==> config.mk <==
export PLATFORM = ihp-sg13g2
export DESIGN_NAME = if_id_fetch_stage
export DESIGN_NICKNAME = d
export VERILOG_FILES = /design/src/rtl/cpu10_pkg.sv /design/src/rtl/if_id_pipe_reg.sv /design/src/rtl/if_id_fetch_stage.sv
export SDC_FILE = /design/constraint.sdc
export NUM_CORES = 1
export LEC_CHECK = 0
export ABC_CLOCK_PERIOD_IN_PS = 3600
export BUFFER_PORTS_ARGS = -buffer_cell sg13g2_buf_2
export CAP_MARGIN = 20
export CORE_MARGIN = 18
export CORE_UTILIZATION = 55
export CTS_BUF_LIST = sg13g2_buf_4 sg13g2_buf_8 sg13g2_buf_16
export DETAILED_ROUTE_END_ITERATION = 8
export GPL_ROUTABILITY_DRIVEN = 0
export PLACE_DENSITY = 0.84
export SLEW_MARGIN = 20
export SYNTH_ARGS = -nofsm -noshare
export SYNTH_HDL_FRONTEND = slang
export SYNTH_HIERARCHICAL = 1
export SYNTH_SLANG_ARGS = --single-unit
==> constraint.sdc <==
create_clock -name clk -period 3.6 [get_ports clk]
set_clock_uncertainty 0.15 [all_clocks]
set_input_delay 0.36 -clock clk [delete_from_list [all_inputs] [get_ports clk]]
set_output_delay 0.36 -clock clk [all_outputs]
set_load 0.1 [all_outputs]
==> src/rtl/cpu10_pkg.sv <==
// Shared constants and types for the 10-bit pipelined CPU front end.
package cpu10_pkg;

  localparam int ADDR_W  = 10;
  localparam int INSTR_W = 10;

  localparam logic [ADDR_W-1:0]  RESET_PC = '0;
  localparam logic [INSTR_W-1:0] NOP      = '0;

  typedef enum logic {
    RUN    = 1'b0,
    HALTED = 1'b1
  } fetch_state_e;

endpackage

==> src/rtl/if_id_pipe_reg.sv <==
// IF/ID pipeline register: load a fetched instruction, hold, flush to NOP, or kill valid only.
module if_id_pipe_reg
  import cpu10_pkg::*;
#(
  parameter int ADDR_W  = cpu10_pkg::ADDR_W,
  parameter int INSTR_W = cpu10_pkg::INSTR_W
) (
  input  logic               clk,
  input  logic               rst,
  input  logic               load_i,
  input  logic               flush_i,
  input  logic               kill_i,
  input  logic [INSTR_W-1:0] instr_i,
  input  logic [ADDR_W-1:0]  pc_i,
  input  logic [ADDR_W-1:0]  pc_plus1_i,
  output logic               valid_o,
  output logic [INSTR_W-1:0] instr_o,
  output logic [ADDR_W-1:0]  pc_o,
  output logic [ADDR_W-1:0]  pc_plus1_o
);

  logic               valid_q;
  logic [INSTR_W-1:0] instr_q;
  logic [ADDR_W-1:0]  pc_q;
  logic [ADDR_W-1:0]  pc_plus1_q;

  // Flush zeroes the instruction so a squashed slot looks like a NOP; kill only drops valid.
  always_ff @(posedge clk) begin
    if (rst) begin
      valid_q    <= 1'b0;
      instr_q    <= '0;
      pc_q       <= '0;
      pc_plus1_q <= '0;
    end else if (load_i) begin
      valid_q    <= 1'b1;
      instr_q    <= instr_i;
      pc_q       <= pc_i;
      pc_plus1_q <= pc_plus1_i;
    end else if (flush_i) begin
      valid_q    <= 1'b0;
      instr_q    <= INSTR_W'(NOP);
    end else if (kill_i) begin
      valid_q    <= 1'b0;
    end
  end

  assign valid_o    = valid_q;
  assign instr_o    = instr_q;
  assign pc_o       = pc_q;
  assign pc_plus1_o = pc_plus1_q;

endmodule

==> src/rtl/if_id_fetch_stage.sv <==
// Fetch stage: owns the PC and RUN/HALTED state, feeds the IF/ID register.
// Optional IF_ID_PERF_CNT_EN adds saturating fetched/bubble counters.
module if_id_fetch_stage
  import cpu10_pkg::*;
#(
  parameter int                ADDR_W   = cpu10_pkg::ADDR_W,
  parameter int                INSTR_W  = cpu10_pkg::INSTR_W,
  parameter logic [ADDR_W-1:0] RESET_PC = cpu10_pkg::RESET_PC
) (
  input  logic               clk,
  input  logic               rst,
  input  logic               stall,
  input  logic               redirect_valid,
  input  logic [ADDR_W-1:0]  redirect_pc,
  input  logic               halt_req,
  output logic [ADDR_W-1:0]  imem_addr,
  input  logic [INSTR_W-1:0] imem_rdata,
  output logic               id_valid,
  output logic [INSTR_W-1:0] id_instr,
  output logic [ADDR_W-1:0]  id_pc,
  output logic [ADDR_W-1:0]  id_pc_plus1,
`ifdef IF_ID_PERF_CNT_EN
  output logic [15:0]        perf_fetched,
  output logic [15:0]        perf_bubbles,
`endif
  output logic               fetch_halted
);

  fetch_state_e      state_q, state_d;
  logic [ADDR_W-1:0] pc_q, pc_d;
  logic [ADDR_W-1:0] pc_plus1;
  logic              load, flush, kill, bubble;

  assign pc_plus1 = pc_q + ADDR_W'(1);

  always_ff @(posedge clk) begin
    if (rst) begin
      state_q <= RUN;
      pc_q    <= RESET_PC;
    end else begin
      state_q <= state_d;
      pc_q    <= pc_d;
    end
  end

  // Priority in RUN: halt > redirect > stall > normal fetch.
  always_comb begin
    state_d = state_q;
    pc_d    = pc_q;
    load    = 1'b0;
    flush   = 1'b0;
    kill    = 1'b0;
    bubble  = 1'b0;
    if (state_q == RUN) begin
      if (halt_req) begin
        state_d = HALTED;
        kill    = 1'b1;
      end else if (redirect_valid) begin
        pc_d   = redirect_pc;
        flush  = 1'b1;
        bubble = 1'b1;
      end else if (stall) begin
        bubble = 1'b1;
      end else begin
        pc_d = pc_plus1;
        load = 1'b1;
      end
    end
  end

  if_id_pipe_reg #(
    .ADDR_W (ADDR_W),
    .INSTR_W(INSTR_W)
  ) u_pipe (
    .clk        (clk),
    .rst        (rst),
    .load_i     (load),
    .flush_i    (flush),
    .kill_i     (kill),
    .instr_i    (imem_rdata),
    .pc_i       (pc_q),
    .pc_plus1_i (pc_plus1),
    .valid_o    (id_valid),
    .instr_o    (id_instr),
    .pc_o       (id_pc),
    .pc_plus1_o (id_pc_plus1)
  );

  assign imem_addr    = pc_q;
  assign fetch_halted = (state_q == HALTED);

`ifdef IF_ID_PERF_CNT_EN
  logic [15:0] fetched_q, bubbles_q;

  function automatic logic [15:0] sat_inc(input logic [15:0] v);
    return (v == 16'hFFFF) ? v : v + 16'd1;
  endfunction

  always_ff @(posedge clk) begin
    if (rst) begin
      fetched_q <= '0;
      bubbles_q <= '0;
    end else begin
      if (load)   fetched_q <= sat_inc(fetched_q);
      if (bubble) bubbles_q <= sat_inc(bubbles_q);
    end
  end

  assign perf_fetched = fetched_q;
  assign perf_bubbles = bubbles_q;
`endif

endmodule

==> results of run 1 <==
==> worst min-delay path by stage <==
stage	end	slack, ns	from
3_5_place_dp	u_pipe/instr_o[0]$_SDFFE_PP0P_	0.14	u_pipe/instr_o[0]$_SDFFE_PP0P_
2_1_floorplan	u_pipe/instr_o[0]$_SDFFE_PP0P_	0.31	imem_rdata[0]
3_3_place_gp	u_pipe/instr_o[0]$_SDFFE_PP0P_	0.14	u_pipe/instr_o[0]$_SDFFE_PP0P_
5_1_grt	u_pipe/instr_o[0]$_SDFFE_PP0P_	0.13	imem_rdata[0]
4_1_cts	fetch_halted$_SDFF_PP0_	0.14	rst
6_report	u_pipe/instr_o[4]$_SDFFE_PP0P_	0.15	imem_rdata[4]
==> layer usage <==
layer | vias to the layer above | GRT usage [%] | wire length (um)
Metal5 | - | 0 | 0
Metal1 | 1090 | - | -
Metal4 | 0 | 0 | 189
Metal2 | 876 | 19.5 | 4350
Metal3 | 28 | 12.0 | 3620
==> layout make-up <==
class | instances | area share [%]
multi-input cells | 185 | 34.5
flip-flops and latches | 42 | 40.4
inverters | 3 | 0.321
repair buffers | 93 | 15.6
tie cells | 42 | 5.99
clock inverters | 6 | 0.641
clock buffers | 9 | 2.57
==> Yosys cell counts, types with 3 or more instances <==
cell type	count	share of area, %
nand3b_1	11	3.3
nand2b_1	36	7.8
buf_2	4	0.87
buf_1	6	1.0
o21ai_1	25	5.4
xnor2_1	8	2.8
nand2_1	30	5.2
buf_8	5	2.8
and2_1	8	1.7
nor2_1	8	1.4
a21oi_1	34	7.4
nor4_1	3	0.78
dfrbpq_1	42	49
and3_1	3	0.91
inv_1	3	0.39
nand3_1	3	0.65
buf_4	3	1.0
==> registers in the layout, indices dropped and copies added, names as in the netlist <==
signal / cells
imem_addr: 10
u_pipe/instr_o: 10
u_pipe/pc_o: 10
u_pipe/pc_plus1_o: 10
fetch_halted: 1
u_pipe/valid_o: 1
==> through the flow <==
step                setup slack [ns]  util [%]  power [W]  cells
finish                          1.89      70.5   0.000959    380
CTS                             1.92      70.5   0.000966    380
detailed placement              1.69      68.2   0.000761    365
global placement                1.75      68.2   0.000760    365
floorplan                       2.01         -   0.000739    292
global route                    1.76      70.5   0.000993    380
==> worst max-delay path: cells and delay by family <==
| family | cells | cell delay [ns] |
|---|---|---|
| buffers and inverters | 4 | 0.64 |
| AO/OA/AOI/OAI | 1 | 0.06 |
| AND/OR/NAND/NOR | 2 | 0.60 |
==> power breakdown <==
| group | internal (W) | switching, W |
|---|---|---|
| clock network | 0.0000969 | 0.000108 |
| registers | 0.000643 | 0.00000648 |
| logic | 0.0000319 | 0.0000727 |
==> cells in the final DEF, fill, tap and decap left out <==
cell type,n
nor2_1,8
buf_2,66
xor2_1,1
nand2_1,30
a21o_1,2
and3_1,3
and4_1,1
nand4_1,2
xnor2_1,8
a21oi_1,34
a21oi_2,1
inv_1,9
and2_1,8
nand3b_1,11
or2_1,2
nand3_1,3
o21ai_1,25
buf_4,9
nor2b_1,1
a22oi_1,2
dfrbpq_1,42
nor3_1,2
buf_1,27
a221oi_1,1
nor4_1,3
nand2b_1,36
tiehi,42
mux2_1,1
==> cells by family after synthesis <==
| family | Yosys count | share of synthesized area, % |
|---|---|---|
| xor+xnor | 9 | 3.13 |
| compound gates | 65 | 14.6 |
| other cells | 2 | 0.348 |
| flops | 42 | 49.3 |
| buf+inv | 23 | 8.34 |
| mux | 1 | 0.435 |
| simple gates | 110 | 23.8 |
==> reports/qor.txt, run 1 <==
num ports: 67
clock tree buffer depth: 2
register bit total from synthesis: 42
critical path's slowest cell: nor4_1
Initial Util: 57.8%
slowest stage delay, CP: 0.50 ns
critical path fanouts, max: 8
Worst Setup EP: u_pipe/pc_o[4]$_SDFFE_PP0P_
CTS buffer count: 9
worst vdd ir: 0.00117 V
Worst-Margin Slew: 0.590 ns
via-per-instance ratio: 5.25
Hold WS: 0.153 ns
GRT overflow: 0
number of H-tree levels: 3
WL/cell: 21.5 um
vias in the first global route: 2105
post-synthesis sequential area ratio: 49.3%
Critical Path AT: 1.66 ns
element type at the critical path end: flop
chip height: 123 um
antenna cells: 0
CTS clk-pin slew, worst paths: 0.04 ns
Setup crit start: halt_req
Cell Area, Placed: 4930 um2
Synth Cell Area: 4170 um2
nets: 401
count of different cell masters after synthesis: 30
FF-to-FF setup slack: 1.90 ns
max-fanout violation count: 0
multi-input logic area: 1750 um2
Worst Setup Path Type: primary input to flop
Critical Path Source Type: primary input
die area: 15200 um2
Lkg Pwr: 159 nW
Area growth syn-to-layout: 21.9%
Worst R2R End: u_pipe/pc_o[4]$_SDFFE_PP0P_
total of max-cap violations: 0
initial antenna violation count: 0
hpwl dp: 6.44 mm
Fmax: 586 MHz
status: finished, final reports clean
largest net degree at the start of global routing: 9
Critical R2R Launch: fetch_halted$_SDFF_PP0_
predominant post-synthesis flop cell: dfrbpq_1
CTS tree: done
most used cell, CP: buf_1
min Tclk post-route: 1.71 ns
final slew viol count: 0
worst hold path stage count: 3
Vias: 1994
Worst-Skew Late Latency: 0.22 ns
Final setup viols: 0
Die W: 123 um
core box area: 7220 um2
crit-path cells: buf_2 -> nor4_1 -> buf_1 -> buf_1 -> buf_1 -> nand2b_1 -> a21oi_1
relative slew slack: 76.5%
Mean Syn Cell Area: 16.6 um2
Hold WC Path Type: primary input to flop
final-report hold violation count: 0
post-route cell area: 5090 um2
TAP cells: 0
final WL: 8.16 mm
Worst Path Required: 3.55 ns
share of layout cells above drive strength 1: 20.0%
register area: 2060 um2
fillcell total: 355
GRT Util Overall: 7.65%
Post-CTS Setup Bufs: 0
setup_tns: 0 ns
Clock Sinks: 42
PwrDens: 188 nW/um2
R2R cell count: 6
Root Driver: buf_4
first-pass GRT wire length: 13.2 mm
DRT iter0 DRCs: 148
Rows: 22
RSZ-0062 raised after global routing: false
number of detailed-route iterations in the first pass: 4
fin crit share: 47.4%
Final ANT Viol Nets: 0
Post-Syn Instances: 252
port bufs: 66
yosys warns: 4
cts hold-fix bufs: 0
post-CTS sizing: 0
Post-route DRC: 0
Power figures use the tool's default switching activity.
==> inputs of run 2 (changes only) <==
--- a/config.mk
+++ b/config.mk
@@ -5,15 +5,16 @@
 export SDC_FILE = /design/constraint.sdc
 export NUM_CORES = 1
 export LEC_CHECK = 0
-export ABC_CLOCK_PERIOD_IN_PS = 3600
+export ABC_AREA = 1
+export ABC_CLOCK_PERIOD_IN_PS = 1500
 export BUFFER_PORTS_ARGS = -buffer_cell sg13g2_buf_2
 export CAP_MARGIN = 20
 export CORE_MARGIN = 18
-export CORE_UTILIZATION = 55
+export CORE_UTILIZATION = 47
 export CTS_BUF_LIST = sg13g2_buf_4 sg13g2_buf_8 sg13g2_buf_16
 export DETAILED_ROUTE_END_ITERATION = 8
 export GPL_ROUTABILITY_DRIVEN = 0
-export PLACE_DENSITY = 0.84
+export PLACE_DENSITY = 0.78
 export SLEW_MARGIN = 20
 export SYNTH_ARGS = -nofsm -noshare
 export SYNTH_HDL_FRONTEND = slang
==> constraint.sdc (replaced) <==
create_clock -name clk -period 1.5 [get_ports clk]
set_clock_uncertainty 0.15 [all_clocks]
set_input_delay 0.15 -clock clk [delete_from_list [all_inputs] [get_ports clk]]
set_output_delay 0.15 -clock clk [all_outputs]
set_load 0.1 [all_outputs]
==> reports/qor.txt, run 2 <==
Mean Syn Cell Area: 16.0 um2 (-3.4%)
Comb pwr share: 15.9% (+5.0 points)
CP bufs+invs: 2 (-2)
register bit total from synthesis: 42 (unchanged)
final WL: 7.93 mm (-2.9%)
Post-route DRC: 0 (unchanged)
GRT overflow: 0 (unchanged)
number of H-tree levels: 3 (unchanged)
yosys warns: 4 (unchanged)
Clk pwr share: 19.8% (-1.6 points)
RSZ-0062 raised after global routing: false
Hold WS: 0.0250 ns (-0.128 ns)
total of max-cap violations: 0 (unchanged)
Rows: 23 (+4.5%)
worst vdd ir: 0.00516 V (+340%)
sw power: 0.000576 W (+210%)
post-synthesis sequential area ratio: 56.6% (+7.4 points)
largest net degree at the start of global routing: 9 (unchanged)
Synth top area share: 56.6% (+7.4 points)
Critical Path AT: 1.37 ns (-0.29 ns)
Synth Cell Area: 3630 um2 (-13%)
critical path's slowest cell: dlygate4sd3_1
chip height: 124 um (+0.64%)
hpwl dp: 6.16 mm (-4.3%)
relative slew slack: 89.6% (+13 points)
initial antenna violation count: 0 (unchanged)
Hold WC Path Type: primary input to flop
PwrDens: 490 nW/um2 (+160%)
Die W: 124 um (+0.64%)
WL/cell: 20.7 um (-3.6%)
Initial Util: 47.8% (-10 points)
Worst-Margin Slew: 0.261 ns (-0.329 ns)
slowest stage delay, CP: 0.38 ns (-0.12 ns)
Clock Sinks: 42 (unchanged)
Final setup viols: 0 (unchanged)
min Tclk post-route: 1.41 ns
Inst Count DP: 343 (-6.0%)
element type at the critical path end: flop
Final ANT Viol Nets: 0 (unchanged)
commonest non-fill, non-tap cell in the layout: buf_2
Yosys top cell by area: dfrbpq_1
GRT Util Overall: 7.38% (-0.27 points)
share of layout cells above drive strength 1: 23.8% (+3.8 points)
vias in the first global route: 1963 (-6.7%)
nets: 403 (+0.50%)
critical path fanouts, max: 6 (-2)
Area growth syn-to-layout: 40.3%
fin worst setup slack: 0.0906 ns (-1.80 ns)
antenna cells: 0 (unchanged)
clock tree buffer depth: 2 (unchanged)
predominant post-synthesis flop cell: dfrbpq_1
most frequent cells in the layout: buf_2, a21oi_1, inv_1, tiehi, dfrbpq_1
Root Driver: buf_4
Worst Setup Path Type: flop to flop
port bufs: 66 (unchanged)
die area: 15400 um2 (+1.3%)
Fmax: 710 MHz
crit-path cells: nor4_1 -> buf_8 -> nor2_2 -> nand2_1 -> a21oi_1 -> dlygate4sd3_1
CTS clk-pin slew, worst paths: 0.05 ns (about the same)
core box area: 7600 um2 (+5.1%)
Critical Path Source Type: flop
Worst-Skew Late Latency: 0.23 ns (about the same)
Sw Share: 23.1% (+3.5 points)
CTS buffer count: 9 (unchanged)
CTS tree: done
DRT iter0 DRCs: 121 (-18%)
Top Family by Delay on Critical Path: buffers and inverters
Area contributors post-synth: dfrbpq_1, a21oi_1, o21ai_1
number of detailed-route iterations in the first pass: 4 (unchanged)
post-place setup slack: 0.143 ns (-1.54 ns)
via-per-instance ratio: 5.05 (-3.8%)
TAP cells: 0 (unchanged)
count of different cell masters after synthesis: 22 (-27%)
fin crit share: 94.0%
status: finished, final reports clean
first-pass GRT wire length: 12.7 mm (-4.1%)
fillcell total: 402 (+13%)
final slew viol count: 0 (unchanged)
Lkg Pwr: 181 nW (+14%)
Worst Path Required: 1.46 ns (-2.09 ns)
final-report hold violation count: 0 (unchanged)
design internal power: 0.00192 W (+150%)
Reg power frac: 64.3% (-3.4 points)
top cells by count, synth: a21oi_1, dfrbpq_1, inv_1
final core utilization: 67.1% (-3.4 points)
Final Non-Filler Cells: 383 (+0.79%)
max-fanout violation count: 0 (unchanged)
most common cell in the netlist: a21oi_1
Vias: 1933 (-3.1%)
Post-Syn Instances: 227 (-9.9%)
setup_tns: 0 ns (unchanged)
num ports: 67 (unchanged)
-- run 2: routing by layer --
metal | GRT usage (%) | routed length (um) | up-vias | part of all wire [%]
Metal3 | 11.1 | 3350 | 42 | 42
Metal4 | 0.184 | 150 | 6 | 1.9
Metal1 | - | - | 1042 | -
Metal2 | 19.3 | 4410 | 843 | 56
Metal5 | 0 | 20 | - | 0.25
-- run 2: kinds of logic after synthesis --
family	after synthesis	synth area share (%)
DFF	42	56.6
other	2	0.400
xor gates and xnor gates	5	2.00
AOI/OAI and AO/OA	79	20.6
buffers and inverters	47	8.34
and+or+nand+nor	52	12.0
-- run 2: final cells by class --
class                   instances  area (um2)  share of cell area [%]
repair buffers                112        1110                    21.8
flip-flops and latches         42        2060                    40.5
tie cells                      42         305                    5.98
clock buffers                   9         131                    2.56
clock inverters                 7        38.1                   0.748
multi-input cells             136        1260                    24.7
inverters                      35         191                    3.74
-- run 2: metrics by stage --
stage / total power (W) / cell area, um2
4_1_cts: 0.00250 / 5030
3_5_place_dp: 0.00199 / 4620
2_1_floorplan: 0.00189 / 3930
3_3_place_gp: 0.00199 / 4620
6_report: 0.00250 / 5100
5_1_grt: 0.00259 / 5100
-- run 2: path summary, 6_finish.rpt --
check,start,endpoint,slack (ns),cells past startpoint
setup reg to reg,fetch_halted$_SDFF_PP0_,u_pipe/instr_o[2]$_SDFFE_PP0P_,0.09,6
setup / recovery,fetch_halted$_SDFF_PP0_,u_pipe/instr_o[2]$_SDFFE_PP0P_,0.09,6
hold / removal,redirect_pc[4],imem_addr[4]$_SDFFE_PP0P_,0.02,3
hold reg to reg,u_pipe/instr_o[3]$_SDFFE_PP0P_,u_pipe/instr_o[3]$_SDFFE_PP0P_,0.15,2
-- run 2: tightest hold or removal path, delay by kind of cell --
family	cells	cell delay, ns
AO/OA/AOI/OAI	2	0.16
buffers and inverters	1	0.06
-- run 2: power by group through the flow --
stage / Clock, W / Sequential, W / Combinational (W)
floorplan: 0 / 0.00179 / 0.000102
global placement: 0 / 0.00162 / 0.000363
detailed placement: 0 / 0.00162 / 0.000368
CTS: 0.000507 / 0.00160 / 0.000391
global route: 0.000554 / 0.00161 / 0.000424
finish: 0.000495 / 0.00160 / 0.000397
-- run 2: what timing repair did --
action	in CTS	in global routing
endpoints found under the hold margin	14	0
gates resized for setup	0	0
setup buffers	0	9
hold buffers	15	0
endpoints found under the setup margin	0	5
==> inputs of run 3 (changes only) <==
--- a/config.mk
+++ b/config.mk
@@ -8,12 +8,12 @@
 export ABC_AREA = 1
 export ABC_CLOCK_PERIOD_IN_PS = 1500
 export BUFFER_PORTS_ARGS = -buffer_cell sg13g2_buf_2
-export CAP_MARGIN = 20
 export CORE_MARGIN = 18
 export CORE_UTILIZATION = 47
 export CTS_BUF_LIST = sg13g2_buf_4 sg13g2_buf_8 sg13g2_buf_16
 export DETAILED_ROUTE_END_ITERATION = 8
 export GPL_ROUTABILITY_DRIVEN = 0
+export MAX_ROUTING_LAYER = Metal4
 export PLACE_DENSITY = 0.78
 export SLEW_MARGIN = 20
 export SYNTH_ARGS = -nofsm -noshare
==> reports/qor.txt, run 3 (synthesized netlist as in run 2, its figures left out) <==
number of detailed-route iterations in the first pass: 4 (unchanged)
Worst Setup EP: u_pipe/instr_o[2]$_SDFFE_PP0P_
final core utilization: 67.1% (unchanged)
Worst R2R End: u_pipe/instr_o[2]$_SDFFE_PP0P_
FF-to-FF setup slack: 0.09 ns (about the same)
CTS tree: done
Area growth syn-to-layout: 40.3% (unchanged)
Worst-Skew Late Latency: 0.23 ns (about the same)
sw power: 0.000579 W (+0.48%)
critical path fanouts, max: 6 (unchanged)
port bufs: 66 (unchanged)
clock tree buffer depth: 2 (unchanged)
Worst Path Required: 1.46 ns (about the same)
R2R cell count: 6 (unchanged)
via-per-instance ratio: 5.05 (+0.16%)
Fmax: 711 MHz (+0.27%)
Critical Path AT: 1.37 ns (about the same)
Clock Sinks: 42 (unchanged)
Final setup viols: 0 (unchanged)
Sw Share: 23.2% (+0.085 points)
Inst Count DP: 343 (unchanged)
final WL: 7.91 mm (-0.21%)
Rows: 23 (unchanged)
element type at the critical path end: flop
first-pass GRT wire length: 12.7 mm (+0.34%)
RSZ-0062 raised after global routing: false
Final Non-Filler Cells: 383 (unchanged)
die area: 15400 um2 (unchanged)
Metal2 WL: 4.31 mm (-2.4%)
relative slew slack: 89.6% (about the same)
post-CTS sizing: 0 (unchanged)
WL Metal3: 3.39 mm (+1.1%)
Hold WC Path Type: primary input to flop
max-fanout violation count: 0 (unchanged)
DR WL Metal4: 223 um (+49%)
GRT Util Overall: 10.3% (+2.9 points)
Worst Setup Path Type: flop to flop
share of layout cells above drive strength 1: 23.8% (unchanged)
CTS buffer count: 9 (unchanged)
Setup crit start: fetch_halted$_SDFF_PP0_
WL/cell: 20.7 um (-0.21%)
Critical R2R Launch: fetch_halted$_SDFF_PP0_
Initial Util: 47.8% (unchanged)
total of max-cap violations: 0 (unchanged)
final-report hold violation count: 0 (unchanged)
Post-route DRC: 0 (unchanged)
Clk pwr share: 19.9% (about the same)
chip height: 124 um (unchanged)
Critical Path Source Type: flop
Comb pwr share: 15.9% (about the same)
Final ANT Viol Nets: 0 (unchanged)
fin crit share: 93.7% (-0.25 points)
largest net degree at the start of global routing: 9 (unchanged)
worst vdd ir: 0.00449 V (-13%)
initial antenna violation count: 0 (unchanged)
Lkg Pwr: 181 nW (unchanged)
antenna cells: 0 (unchanged)
DRT iter0 DRCs: 141 (+17%)
vias in the first global route: 1981 (+0.92%)
Die W: 124 um (unchanged)
core box area: 7600 um2 (unchanged)
TAP cells: 0 (unchanged)
PwrDens: 490 nW/um2 (+0.11%)
num ports: 67 (unchanged)
min Tclk post-route: 1.41 ns (-0.00376 ns)
commonest non-fill, non-tap cell in the layout: buf_2
most frequent cells in the layout: buf_2, a21oi_1, inv_1, tiehi, dfrbpq_1
fillcell total: 403 (+0.25%)
Reg power frac: 64.2% (about the same)
GRT overflow: 0 (unchanged)
CTS clk-pin slew, worst paths: 0.05 ns (about the same)
Vias: 1936 (+0.16%)
final slew viol count: 0 (unchanged)
Worst-Margin Slew: 0.261 ns (+0.000327 ns)
number of H-tree levels: 3 (unchanged)
setup_tns: 0 ns (unchanged)
hpwl dp: 6.16 mm (unchanged)
status: finished, final reports clean
design internal power: 0.00192 W (about the same)
nets: 403 (unchanged)
Root Driver: buf_4
-- run 3: cell counts in the layout (fill, tap and decap cells not counted) --
No cell type changed its count.
-- run 3: layer usage --
metal	track usage, %	vias to the layer above	part of all wire, %
Metal1	-	1043	-
Metal2	19.2	849	54
Metal3	11.2	44	43
Metal4	0.184	0	2.8
Metal5	-	-	0
-- run 3: how the worst min path moves through the flow --
| stage | startpoint | end | slack (ns) | cells past startpoint |
|---|---|---|---|---|
| after floorplan | rst | imem_addr[9]$_SDFFE_PP0P_ | 0.05 | 1 |
| after global placement | u_pipe/instr_o[3]$_SDFFE_PP0P_ | u_pipe/instr_o[3]$_SDFFE_PP0P_ | 0.14 | 2 |
| after detailed placement | u_pipe/instr_o[3]$_SDFFE_PP0P_ | u_pipe/instr_o[3]$_SDFFE_PP0P_ | 0.14 | 2 |
| after CTS | redirect_pc[4] | imem_addr[4]$_SDFFE_PP0P_ | 0.005 | 3 |
| after global routing | redirect_pc[4] | imem_addr[4]$_SDFFE_PP0P_ | 0.02 | 3 |
| final | redirect_pc[4] | imem_addr[4]$_SDFFE_PP0P_ | 0.02 | 3 |
-- run 3: area by class of cell --
type / instances / area (um2) / area share [%]
flip-flops and latches: 42 / 2060 / 40.5
multi-input cells: 136 / 1260 / 24.7
repair buffers: 112 / 1110 / 21.8
tie cells: 42 / 305 / 5.98
inverters: 35 / 191 / 3.74
clock buffers: 9 / 131 / 2.56
clock inverters: 7 / 38.1 / 0.748
-- run 3: critical path, stage by stage (launching register included) --
cell           delay, ns
dfrbpq_1            0.22
nor4_1              0.25
buf_8               0.15
nor2_2              0.05
nand2_1             0.04
a21oi_1             0.05
dlygate4sd3_1       0.38
-- run 3: what timing repair did --
item	in CTS	in global routing
endpoints found under the hold margin	14	0
setup buffers	0	9
hold buffers	15	0
endpoints found under the setup margin	0	4
-- run 3: metrics by stage --
step | hold WS, ns | power [W] | setup slack, ns | instance area [um2]
after floorplan | 0.0499 | 0.00189 | -0.00428 | 3930
after global placement | 0.138 | 0.00199 | 0.202 | 4620
after detailed placement | 0.142 | 0.00199 | 0.143 | 4620
after CTS | 0.00531 | 0.00250 | 0.0993 | 5030
after global routing | 0.0218 | 0.00259 | 0.00360 | 5100
final | 0.0228 | 0.00250 | 0.0944 | 5100
-- run 3: power groups by stage --
stage	clock network [W]	logic (W)	registers (W)
5_1_grt	0.000555	0.000424	0.00161
4_1_cts	0.000507	0.000391	0.00160
6_report	0.000498	0.000397	0.00160
3_5_place_dp	0	0.000368	0.00162
3_3_place_gp	0	0.000363	0.00162
2_1_floorplan	0	0.000102	0.00179
